### src/rtl/vram_burst_reader.sv
// vram_burst_reader: turns a (start address, word count) command into a series
// of strobe/ack reads on one VRAM arbiter port. Returned words are buffered in a
// small FIFO that a renderer drains over valid/ready.
module vram_burst_reader #(
  parameter int unsigned FIFO_DEPTH = 4
) (
  input  logic        clk,
  input  logic        reset,
  input  logic        start,
  input  logic [14:0] start_addr,
  input  logic [8:0]  word_count,
  input  logic        abort,
  output logic        busy,
  output logic        done,
  output logic [14:0] bus_addr,
  output logic        bus_strobe,
  input  logic [31:0] bus_rddata,
  input  logic        bus_ack,
  output logic [31:0] out_data,
  output logic        out_valid,
  input  logic        out_ready
);

  localparam int unsigned PTR_W = $clog2(FIFO_DEPTH);
  localparam int unsigned CNT_W = PTR_W + 1;
  localparam logic [CNT_W-1:0] DEPTH_C = CNT_W'(FIFO_DEPTH);

  typedef enum logic [1:0] {
    ST_IDLE,
    ST_FETCH,
    ST_DRAIN
  } state_t;

  state_t           state_q, state_d;
  logic             busy_q, busy_d;
  logic             done_q, done_d;
  logic             strobe_q, strobe_d;
  logic [14:0]      addr_q, addr_d;
  logic [8:0]       left_q, left_d;
  logic [CNT_W-1:0] count_q, count_d;
  logic [PTR_W-1:0] wr_ptr_q, wr_ptr_d;
  logic [PTR_W-1:0] rd_ptr_q, rd_ptr_d;
  logic [31:0]      fifo_mem_q [FIFO_DEPTH];

  logic             push;
  logic             pop;
  logic [CNT_W-1:0] count_step;
  logic [8:0]       left_step;

  // An ack only counts while a request is actually outstanding in FETCH;
  // acks in IDLE/DRAIN or in an aborting cycle are stale and dropped.
  assign push       = (state_q == ST_FETCH) && strobe_q && bus_ack && !abort;
  assign pop        = (count_q != '0) && out_ready;
  assign count_step = count_q + CNT_W'(push) - CNT_W'(pop);
  assign left_step  = left_q - 9'(push);

  assign busy       = busy_q;
  assign done       = done_q;
  assign bus_addr   = addr_q;
  assign bus_strobe = strobe_q;
  assign out_valid  = (count_q != '0);
  assign out_data   = (count_q != '0) ? fifo_mem_q[rd_ptr_q] : '0;

  // Next-state logic for the burst sequencer, request port and FIFO pointers.
  always_comb begin
    state_d  = state_q;
    busy_d   = busy_q;
    done_d   = 1'b0;
    strobe_d = strobe_q;
    addr_d   = addr_q;
    left_d   = left_q;
    count_d  = count_step;
    wr_ptr_d = push ? wr_ptr_q + PTR_W'(1) : wr_ptr_q;
    rd_ptr_d = pop  ? rd_ptr_q + PTR_W'(1) : rd_ptr_q;

    if (abort) begin
      state_d  = ST_IDLE;
      busy_d   = 1'b0;
      strobe_d = 1'b0;
      count_d  = '0;
      wr_ptr_d = '0;
      rd_ptr_d = '0;
    end else begin
      unique case (state_q)
        ST_IDLE: begin
          if (start) begin
            if (word_count != '0) begin
              state_d  = ST_FETCH;
              busy_d   = 1'b1;
              strobe_d = 1'b1;
              addr_d   = start_addr;
              left_d   = word_count;
            end else begin
              done_d = 1'b1;
            end
          end
        end
        ST_FETCH: begin
          if (push) begin
            addr_d = addr_q + 15'd1;
          end
          left_d = left_step;
          if (left_step == '0) begin
            state_d  = ST_DRAIN;
            strobe_d = 1'b0;
          end else begin
            // Request only when the returned word is sure to have a slot;
            // an unanswered request is held regardless.
            strobe_d = (strobe_q && !push) || (count_step < DEPTH_C);
          end
        end
        ST_DRAIN: begin
          if (count_step == '0) begin
            state_d = ST_IDLE;
            busy_d  = 1'b0;
            done_d  = 1'b1;
          end
        end
        default: begin
          state_d  = ST_IDLE;
          busy_d   = 1'b0;
          strobe_d = 1'b0;
        end
      endcase
    end
  end

  // Control state and registered outputs, cleared asynchronously.
  always_ff @(posedge clk or posedge reset) begin
    if (reset) begin
      state_q  <= ST_IDLE;
      busy_q   <= 1'b0;
      done_q   <= 1'b0;
      strobe_q <= 1'b0;
      addr_q   <= '0;
      left_q   <= '0;
      count_q  <= '0;
      wr_ptr_q <= '0;
      rd_ptr_q <= '0;
    end else begin
      state_q  <= state_d;
      busy_q   <= busy_d;
      done_q   <= done_d;
      strobe_q <= strobe_d;
      addr_q   <= addr_d;
      left_q   <= left_d;
      count_q  <= count_d;
      wr_ptr_q <= wr_ptr_d;
      rd_ptr_q <= rd_ptr_d;
    end
  end

  // FIFO storage; contents need no reset since occupancy gates visibility.
  always_ff @(posedge clk) begin
    if (push) begin
      fifo_mem_q[wr_ptr_q] <= bus_rddata;
    end
  end

  // The request reservation must make a push into a full FIFO unreachable.
  always_ff @(posedge clk) begin
    if (!reset) begin
      assert (!(push && (count_q == DEPTH_C)))
        else $error("vram_burst_reader: push into full FIFO");
    end
  end

endmodule

### config.mk
export PLATFORM = asap7
export DESIGN_NAME = vram_burst_reader
export DESIGN_NICKNAME = d
export VERILOG_FILES = /design/src/rtl/vram_burst_reader.sv
export SDC_FILE = /design/constraint.sdc
export NUM_CORES = 1
export LEC_CHECK = 0
export ABC_AREA = 1
export BUFFER_PORTS_ARGS = -buffer_cell BUFx2_ASAP7_75t_R
export CAP_MARGIN = 30
export CORE_MARGIN = 1.2
export CORE_UTILIZATION = 55
export CORNER = BC
export DETAILED_ROUTE_END_ITERATION = 16
export PLACE_DENSITY = 0.78
export SYNTH_ARGS = -nofsm -noshare
export SYNTH_HDL_FRONTEND = slang
export SYNTH_SLANG_ARGS = --single-unit
export TNS_END_PERCENT = 10
### constraint.sdc
# times in ps, capacitances in fF
create_clock -name clk -period 330 [get_ports clk]
set_input_delay 49.5 -clock clk [delete_from_list [all_inputs] [get_ports clk]]
set_output_delay 49.5 -clock clk [all_outputs]
set_load 1 [all_outputs]
# ---- Word-level counts from Yosys, hierarchy flattened
# Memories as Yosys holds them, arrays and structs flattened.
# Cells that the tools add are included.
# Widths: inputs -> output; s select.
dict set report totals {
  reg_bits 36
  mem_bits_rw 128
  input_bits 62
  output_inout_bits 51
  elab_cells 84
  mem_count 1
}
dict set report op_classes {
  addsub 6
  magnitude_cmp 1
  n_eq_ne 11
  mux 34
  bitwise_logic 1
  reduce_logical 21
}
# memory depth word_bits rd rd_ports_with_merged_regs wr line
set mem_list {}
lappend mem_list {fifo_mem_q 4 32 1 0 1 43} ;# logic [31:0] fifo_mem_q [FIFO_DEPTH];
# cell count
set op_table {}
lappend op_table {{$mux 15} 3}
lappend op_table {{$mux 32} 1}
lappend op_table {{$pmux 15 s2} 1}
lappend op_table {{$mux 2} 9}
lappend op_table {{$mux 9} 2}
lappend op_table {{$pmux 9 s2} 1}
lappend op_table {{$add 15x1->15 const B} 1}
lappend op_table {{$mux 1} 12}
lappend op_table {{$reduce_and 4->1} 3}
lappend op_table {{$ne 2x2->1 const B} 5}
lappend op_table {{$logic_not 9->1} 1}
lappend op_table {{$ne 3x3->1 const B} 3}
lappend op_table {{$reduce_bool 9->1} 1}
lappend op_table {{$sub 9x1->9} 1}
lappend op_table {{$pmux 1 s3} 2}
lappend op_table {{$pmux 2 s3} 1}
lappend op_table {{$reduce_bool 2->1} 3}
lappend op_table {{$logic_and 1x1->1} 5}
lappend op_table {{$reduce_and 5->1} 1}
lappend op_table {{$add 2x1->2 const B} 2}
lappend op_table {{$add 3x1->3} 1}
lappend op_table {{$logic_not 3->1} 1}
lappend op_table {{$lt 3x3->1 const B} 1}
lappend op_table {{$mux 3} 1}
lappend op_table {{11 further kinds} 12}

# ---- Logic depth before layout (Yosys ltp)
# Gate-level depths: netlist of the first run.
dict set report depth {
  ltp_word 11
  ltp_mapped 13
  ltp_nobuf 12
}

# ---- Least setup slack after synthesis of the first run
# Ideal clock, no wire load.
dict set report synth_path {
  path_type {register -> register}
  start {register state_q[0]}
  end {register busy_q, in the netlist busy}
  arrival_ps 263.7
  path_slack_ps 51.0
  path_stages_with_launch 13
  period_less_slack_ps 279.0
  path_cell_list {DFFASRHQNx1 -> NOR3x2 -> AND2x4 -> BUFx12f -> XNOR2x1 -> OR2x2 -> FAx1 -> XNOR2x2 -> NOR2x1 -> NAND2x1 -> AND2x4 -> NOR3x1 -> OAI21x1}
}
dict set report synth_via {
  elab_chain_len 9
}
# element line
set synth_rtl {}
lappend synth_rtl {{from (decl)} 34} ;# state_t state_q, state_d;
lappend synth_rtl {{from (signal assigned)} 141} ;# state_q <= state_d;
lappend synth_rtl {{$eq 2x1->1} {52, 84}}
lappend synth_rtl {{$logic_and 1x1->1 (3 in series)} 52} ;# assign push = (state_q == ST_FETCH) && strobe_q && bus_ack && !abort;
lappend synth_rtl {{$add 3x1->3} 54} ;# assign count_step = count_q + CNT_W'(push) - CNT_W'(pop);
lappend synth_rtl {{$sub 3x1->3} 54}
lappend synth_rtl {{$logic_not 3->1} 113} ;# if (count_step == '0) begin
lappend synth_rtl {{$ne 3x3->1 (no line)} --}
lappend synth_rtl {{$reduce_and 4->1 (no line)} --}
lappend synth_rtl {{to (signal assigned)} 142} ;# busy_q <= busy_d;
lappend synth_rtl {{to (decl)} 35} ;# logic busy_q, busy_d;
# Several ways; a longest one is shown, not always the timed one.
# A chain may end at the register's enable or synchronous reset.

# ---- Worst setup path in the final report of the first run
dict set report layout_path {
  start {register rd_ptr_q[0]}
  end {output out_data[12]}
}
dict set report layout_via {
  elab_chain_len 2
}
# element line
set layout_rtl {}
lappend layout_rtl {{from (decl)} 42} ;# logic [PTR_W-1:0] rd_ptr_q, rd_ptr_d;
lappend layout_rtl {{from (signal assigned)} 149} ;# rd_ptr_q <= rd_ptr_d;
lappend layout_rtl {{$mem_v2 4x32} --}
lappend layout_rtl {{$mux 32} 62} ;# assign out_data = (count_q != '0) ? fifo_mem_q[rd_ptr_q] : '0;
lappend layout_rtl {{to (decl)} 19} ;# output logic [31:0] out_data,
# Every way passes these cells.

==> impl_metrics.yaml, run 1 <==
clocking:
  cts_inserted_buffers: 17
  cts_hold_buffers: 0
  cts.sinks: 164
  clockRootBuffer: "BUFx4"
  cts_resized: 0
  htreeDepth: 4
  cts_setup_buffers: 0
  path_clk_slew_ps: 14
  cts_buffer_depth: 2
  cts_tree: "done"
  clk-insertion-delay-late_ps: 63
pwr:
  power_density_mw_per_mm2: 25700
  leakage_nw: 77.3
  ir_worst_vdd_mv: 7.96
setup_path:
  reg2regPathDepth: 10
  crit_path_cell_trace: "BUFx3, AO21x1, AO21x1, AOI21x1, BUFx2"
  r2r-start: "state_q[0]"
  critical_path.max_fanout: 66
  cp_slowest_cell: "BUFx3"
  crit_path_end_kind: "output pin"
  cp_num_buf_inv: 2
  crit_type: "flop to output pin"
  cp-endpoint: "out_data[12]"
  cpMostUsedCell: "AO21x1"
  r2r_slack_ps: 32
  max_stage_delay_ps: 56
  critPathRequiredTime_ps: 281
  cp.depth: 5
  start_kind: "flop"
  arrival_ps: 250
  r2r-end: "busy"
  critPathLaunch: "rd_ptr_q[0]"
  path_delay_family: "buffers and inverters"
timing:
  setup_viol: 0
  fin_skew_ps: 4.77
  drv_slew: 0
  max_freq_ghz: 3.33
  relSlewSlack_pct: 55.3
  finalHoldViolCount: 0
  rsz0062_at_grt: "false"
  tightestPinTransition_ps: 143
  post-route-period-util_pct: 90.9
  finalSetupTns_ps: 0
  min_period_ps: 300
yosys:
  async_flop_share_pct: 22.0
  synth_top_flop_cell: "DFFHQNx1"
  netlist_instances: 897
  ys_seq_area_share_pct: 42.7
  syn_area_um2: 119
  synth-warning-count: 1
  synthDistinctLibCells: 40
  syn_avg_cell_area_um2: 0.133
  ys_ff_latch: 164
worst_hold_path:
  min_from: "word_count[2]"
  hold_class: "input port to flop"
routing:
  drt-initial-drc-count: 189
  wl_per_cell_um: 1.95
  first_pass_iters: 4
  wl_um: 2230
  drtAntennaViolNets: 0
  drcViolationCount: 0
  vias_per_cell: 7.11
  num_vias: 8126
cells_and_area:
  fillers: 1123
  area_growth_pct: 13.6
  n_antenna_cell: 0
  utilization_pct: 63.4
  layout_common_cells: "AO21x1, DFFHQNx1, BUFx2"
  final_nets: 1086
  drive_gt1_share_pct: 27.7
  final_common_cell: "AO21x1"
die:
  boundaryPins: 113
  die_w_um: 17.1
  die_area_um2: 294
  die_y_um: 17.1
  core_um2: 214
  start_util_pct: 55.8
  rows: 54
global_route:
  grt_pass1_wl_um: 3660
  grt_pass1_vias: 7667
  grt_max_degree: 67
  grt_overflow: 0
  track_usage_pct: 9.27
placed_design:
  dpl.hpwl_um: 1470
  place.gp.congestion: 0.531
  portBuffers: 112
job:
  drv_cap: 0
outcome:
  status: "finished, final reports clean"
-- cells by family after synthesis --
group / count (synthesis) / share of synthesized area, %
xor gates and xnor gates: 11 / 1.50
and+or+nand+nor: 241 / 19.2
adders and majority gates: 1 / 0.171
AOI/OAI and AO/OA: 367 / 30.0
DFF: 164 / 42.7
buffers and inverters: 112 / 6.41
other: 1 / 0.0366
-- sequential cells by signal, indices dropped and copies added, names as in the netlist, 2 cells and up --
signal and flops:
bus_addr 15, count_q 3, fifo_mem_q 128, left_q 9, rd_ptr_q 2, state_q 2, wr_ptr_q 2
-- worst min-delay path, delay by kind of cell --
kind,cells,cell delay (ps)
compound gates,2,15
buf+inv,1,12
-- cell usage after synthesis, types with 3 or more instances --
| cell | n | area share [%] |
|---|---|---|
| AND2x2 | 10 | 0.73 |
| AND3x1 | 13 | 0.95 |
| AO21x1 | 214 | 16 |
| AOI21x1 | 45 | 4.4 |
| BUFx2 | 46 | 2.8 |
| BUFx3 | 6 | 0.44 |
| BUFx6f | 7 | 0.85 |
| DFFASRHQNx1 | 36 | 11 |
| DFFHQNx1 | 128 | 31 |
| INVx1 | 46 | 1.7 |
| NAND2x1 | 90 | 6.6 |
| NAND2x2 | 6 | 0.73 |
| NAND3x1 | 4 | 0.54 |
| NOR2x1 | 91 | 6.7 |
| NOR2x2 | 7 | 0.85 |
| OA21x2 | 74 | 6.3 |
| OAI21x1 | 23 | 2.2 |
| OAI22x1 | 6 | 0.73 |
| OR2x2 | 3 | 0.22 |
| OR4x1 | 9 | 0.77 |
| XOR2x2 | 7 | 0.94 |
-- cell type report --
class	count	area (um2)	share of cell area (%)
Inverter	51	2.39	1.76
Clock buffer	20	4.27	3.15
Clock inverter	11	2.25	1.65
Multi-Input combinational cell	620	60.9	44.9
Timing Repair Buffer	133	10.2	7.54
Tap cell	108	3.15	2.32
Sequential cell	164	51.0	37.6
Tie cell	36	1.57	1.16
-- through the flow --
stage	instance area (um2)	hold slack [ps]	std cells	setup WS, ps	total power, mW
CTS	135	0.141	1139	30.9	3.50
detailed placement	129	38.1	1108	30.6	2.78
finish	136	2.13	1143	30.1	3.48
global placement	129	38.5	1108	38.7	2.77
global route	136	0.357	1143	21.1	3.60
floorplan	121	37.0	932	51.0	2.48
-- where the power goes --
| part | total, mW | internal, mW | switching [mW] |
|---|---|---|---|
| logic | 1.45 | 0.755 | 0.692 |
| registers | 1.31 | 1.12 | 0.189 |
| clock network | 0.730 | 0.397 | 0.333 |
-- layer usage --
layer	track usage, %	part of all wire (%)	vias to the layer above	wire (um)
M1	-	-	3220	-
M2	22.1	40	4427	885
M3	18.0	48	378	1070
M4	2.16	7.9	101	176
M5	3.08	4.0	0	89
M6	0	0	0	0
M7	0	0	-	0
-- worst min path at each step --
stage / endpoint / cells after the start
2_1_floorplan: busy / 1
3_3_place_gp: busy / 1
3_5_place_dp: busy / 1
4_1_cts: left_q[7] / 3
5_1_grt: bus_addr[5] / 3
6_report: left_q[2] / 3
No activity file was read; power rests on OpenSTA's default activity.
==> inputs of run 2 (changes only) <==
Settings changed: CORE_MARGIN 1.2 to 1.
==> impl_metrics.yaml, run 2 (synthesis results as in run 1) <==
timing:
  tightestPinTransition_ps: 132
  drv_slew: 0
  finalHoldViolCount: 0
  finalSetupTns_ps: 0
  relSlewSlack_pct: 58.8
  min_period_ps: 298
  max_freq_ghz: 3.35
  rsz0062_at_grt: "false"
  post-route-period-util_pct: 90.4
  setup_viol: 0
  fin_skew_ps: 4.14
clocking:
  cts_setup_buffers: 0
  htreeDepth: 4
  cts_inserted_buffers: 17
  cts.sinks: 164
  cts_hold_buffers: 0
  cts_tree: "done"
  clk-insertion-delay-late_ps: 62
  path_clk_slew_ps: 14
  clockRootBuffer: "BUFx4"
  cts_buffer_depth: 2
  cts_resized: 0
global_route:
  grt_pass1_wl_um: 3600
  grt_max_degree: 67
  grt_overflow: 0
  track_usage_pct: 9.70
  grt_pass1_vias: 7717
routing:
  wl_um: 2220
  drt-initial-drc-count: 164
  wl_per_cell_um: 1.94
  vias_per_cell: 7.10
  num_vias: 8116
  drcViolationCount: 0
  first_pass_iters: 4
  drtAntennaViolNets: 0
die:
  die_y_um: 16.7
  die_w_um: 16.7
  start_util_pct: 55.8
  boundaryPins: 113
  core_um2: 214
  rows: 54
  die_area_um2: 280
setup_path:
  cp_slowest_cell: "BUFx3"
  cp_num_buf_inv: 2
  max_stage_delay_ps: 54
  crit_type: "flop to output pin"
  critical_path.max_fanout: 66
  crit_path_end_kind: "output pin"
  critPathRequiredTime_ps: 281
  cp.depth: 5
  arrival_ps: 249
  start_kind: "flop"
  reg2regPathDepth: 10
  crit_path_cell_trace: "BUFx3, AO21x1, AO21x1, AOI21x1, BUFx2"
  cpMostUsedCell: "AO21x1"
  path_delay_family: "buffers and inverters"
cells_and_area:
  area_growth_pct: 13.5
  regMostFlops: "fifo_mem_q"
  drive_gt1_share_pct: 27.7
  finalNonFillerCells: 1143
  final_nets: 1085
  layout_common_cells: "AO21x1, DFFHQNx1, BUFx2"
  final_common_cell: "AO21x1"
  n_antenna_cell: 0
  fillers: 1125
  largest_register_ff_count: 128
worst_hold_path:
  hold_class: "input port to flop"
  hold_depth: 3
placed_design:
  portBuffers: 112
  place.gp.congestion: 0.535
  dpl.hpwl_um: 1460
  dp.cells: 1108
outcome:
  status: "finished, final reports clean"
pwr:
  leakage_nw: 78.0
  ir_worst_vdd_mv: 8.22
  power_density_mw_per_mm2: 26000
job:
  drv_cap: 0
[run 2: cell types whose count changed in the layout (fill, tap and decap cells not counted), sizes merged]
| cell | delta |
|---|---|
| CKINVDC | -3 |
| BUF | +2 |
| INV | +1 |
[run 2: report_power, final]
group	switching [mW]	internal, mW	total, mW
Combinational	0.690	0.754	1.44
Sequential	0.191	1.12	1.31
Clock	0.315	0.452	0.767
[run 2: per-layer routing]
layer / share of wire, % / track usage [%] / wire (um)
M7: 0 / 0 / 0
M2: 39 / 22.8 / 856
M5: 3.8 / 3.08 / 84
M3: 48 / 18.9 / 1070
M4: 9.3 / 2.78 / 207
M6: 0 / 0 / 0
[run 2: path summary, 6_finish.rpt]
path / to / startpoint / slack, ps
max: out_data[6] / rd_ptr_q[0] / 32
min: bus_addr[12] / start_addr[12] / 3
max reg2reg: busy / state_q[0] / 39
min reg2reg: left_q[8] / left_q[8] / 39
max in group asynchronous: wr_ptr_q[0] / reset / 250
min in group asynchronous: bus_addr[0] / reset / 11
[run 2: tightest hold or removal path, cell delays in order]
cell	delay, ps
BUFx2	11
NAND2x1	9
AOI21x1	8
[run 2: cell type report]
class	count	area, um2	share of cell area [%]
Sequential cell	164	51.0	37.6
Tap cell	108	3.15	2.32
Clock buffer	23	5.02	3.70
Clock inverter	9	1.34	0.989
Tie cell	36	1.57	1.16
Timing Repair Buffer	132	10.3	7.62
Inverter	51	2.39	1.76
Multi-Input combinational cell	620	60.9	44.9
[run 2: metrics by stage]
step | setup WS [ps] | utilization (%) | instance area (um2) | hold WS [ps] | total power, mW
after floorplan | 51.0 | - | 121 | 37.0 | 2.48
after global placement | 40.2 | 60.3 | 129 | 38.6 | 2.77
after detailed placement | 33.3 | 60.3 | 129 | 38.7 | 2.78
after CTS | 31.8 | 63.2 | 135 | 0.112 | 3.54
after global routing | 24.8 | 63.3 | 136 | 0.239 | 3.64
final | 31.6 | 63.3 | 136 | 2.84 | 3.52
==> inputs of run 3 (changes only) <==
Settings changed: CAP_MARGIN 30 to 15, PLACE_DENSITY 0.78 to 0.88.
==> impl_metrics.yaml, run 3 (synthesis results as in run 1) <==
outcome:
  status: "finished, final reports clean"
cells_and_area:
  final_common_cell: "AO21x1"
  drive_gt1_share_pct: 27.9
  regMostFlops: "fifo_mem_q"
  n_antenna_cell: 0
  area_growth_pct: 13.8
  final_area_um2: 136
  layout_common_cells: "AO21x1, DFFHQNx1, BUFx2"
  fillers: 1126
  largest_register_ff_count: 128
  final_nets: 1089
routing:
  drtAntennaViolNets: 0
  route.m3.wl_um: 1090
  first_pass_iters: 4
  vias_per_cell: 7.10
  m2_length_um: 817
  wl_m4_um: 200
  wl_um: 2210
  num_vias: 8138
  drt-initial-drc-count: 212
  drcViolationCount: 0
  wl_per_cell_um: 1.93
timing:
  rsz0062_at_grt: "false"
  fin_skew_ps: 4.56
  max_freq_ghz: 3.34
  finalSetupTns_ps: 0
  relSlewSlack_pct: 51.1
  drv_slew: 0
  hold_slack_ps: 2.63
  finalHoldViolCount: 0
  setup_viol: 0
  tightestPinTransition_ps: 156
  min_period_ps: 299
  post-route-period-util_pct: 90.7
global_route:
  track_usage_pct: 9.76
  grt_max_degree: 67
  grt_pass1_vias: 7688
  grt_overflow: 0
  grt_pass1_wl_um: 3630
setup_path:
  critPathRequiredTime_ps: 281
  cpMostUsedCell: "AO21x1"
  cp_slowest_cell: "BUFx3"
  crit_path_end_kind: "output pin"
  critical_path.max_fanout: 66
  crit_type: "flop to output pin"
  start_kind: "flop"
  max_stage_delay_ps: 53
  arrival_ps: 250
  crit_path_cell_trace: "BUFx3, AO21x1, AO21x1, AOI21x1, BUFx2"
die:
  core_um2: 214
  rows: 54
  die_area_um2: 280
  die_w_um: 16.7
  die_y_um: 16.7
  boundaryPins: 113
  start_util_pct: 55.8
pwr:
  finalPower_mw: 3.50
  leakage_nw: 78.1
  clkPwrFrac_pct: 21.3
  p_sw_mw: 1.20
  switching_share_pct: 34.3
  ir_worst_vdd_mv: 6.47
  power_density_mw_per_mm2: 25800
  comb_power_share_pct: 41.3
  power.internal_mw: 2.30
  p_seq_share_pct: 37.4
placed_design:
  place.gp.congestion: 0.532
  place_area_um2: 129
  portBuffers: 112
  dpl.hpwl_um: 1480
job:
  drv_cap: 0
clocking:
  htreeDepth: 4
  cts_inserted_buffers: 17
  cts_buffer_depth: 2
  clockRootBuffer: "BUFx4"
  cts_tree: "done"
  cts.sinks: 164
  clk-insertion-delay-late_ps: 63
  path_clk_slew_ps: 14
worst_hold_path:
  hold_class: "input port to flop"
-- run 3: cell type report --
class | count | area, um2 | area share [%]
multi-input cells | 620 | 60.9 | 44.8
inverters | 51 | 2.39 | 1.76
tie cells | 36 | 1.57 | 1.16
flip-flops and latches | 164 | 51.0 | 37.5
clock buffers | 23 | 4.78 | 3.52
repair buffers | 136 | 10.7 | 7.84
clock inverters | 8 | 1.57 | 1.16
well taps | 108 | 3.15 | 2.32
-- run 3: metal layers --
layer | track usage, % | share of wire (%) | up-vias
M1 | - | - | 3226
M2 | 22.5 | 37 | 4358
M3 | 19.4 | 49 | 456
M4 | 2.36 | 9.0 | 96
M5 | 3.57 | 4.6 | 2
M6 | 0 | 0 | 0
M7 | 0 | 0 | -
-- run 3: timing repair --
| item | in CTS | in global routing |
|---|---|---|
| setup buffers | 0 | 0 |
| hold buffers | 0 | 5 |
| endpoints found under the hold margin | 0 | 5 |
| resized for setup | 0 | 0 |
-- run 3: final timing paths --
kind | from | endpoint | cells past startpoint | slack (ps)
worst min-delay path | word_count[2] | left_q[2] | 3 | 3
worst max register to register | state_q[0] | busy | 11 | 40
worst min register to register | left_q[4] | left_q[4] | 1 | 41
min in group asynchronous | reset | bus_addr[3] | 2 | 25
max in group asynchronous | reset | bus_addr[14] | 3 | 229
worst max-delay path | rd_ptr_q[0] | out_data[16] | 5 | 31
-- run 3: per-stage QoR --
step	utilization [%]	instances	setup slack (ps)
final	63.5	1146	30.6
after global routing	63.5	1146	23.4
after CTS	63.3	1141	32.8
after detailed placement	60.4	1110	34.7
after global placement	60.4	1110	41.0
after floorplan	-	932	51.0
-- run 3: worst max-delay path: cells and delay by family, from the launching register on --
family,cells,cell delay [ps]
AO/OA/AOI/OAI,3,56
flip-flops,1,46
buffers and inverters,2,71
-- run 3: power groups by stage --
stage          clock network, mW  registers [mW]  logic (mW)
2_1_floorplan                  0            1.31        1.17
3_3_place_gp                   0            1.33        1.43
3_5_place_dp                   0            1.33        1.45
4_1_cts                    0.751            1.31        1.45
5_1_grt                    0.775            1.32        1.52
6_report                   0.747            1.31        1.44
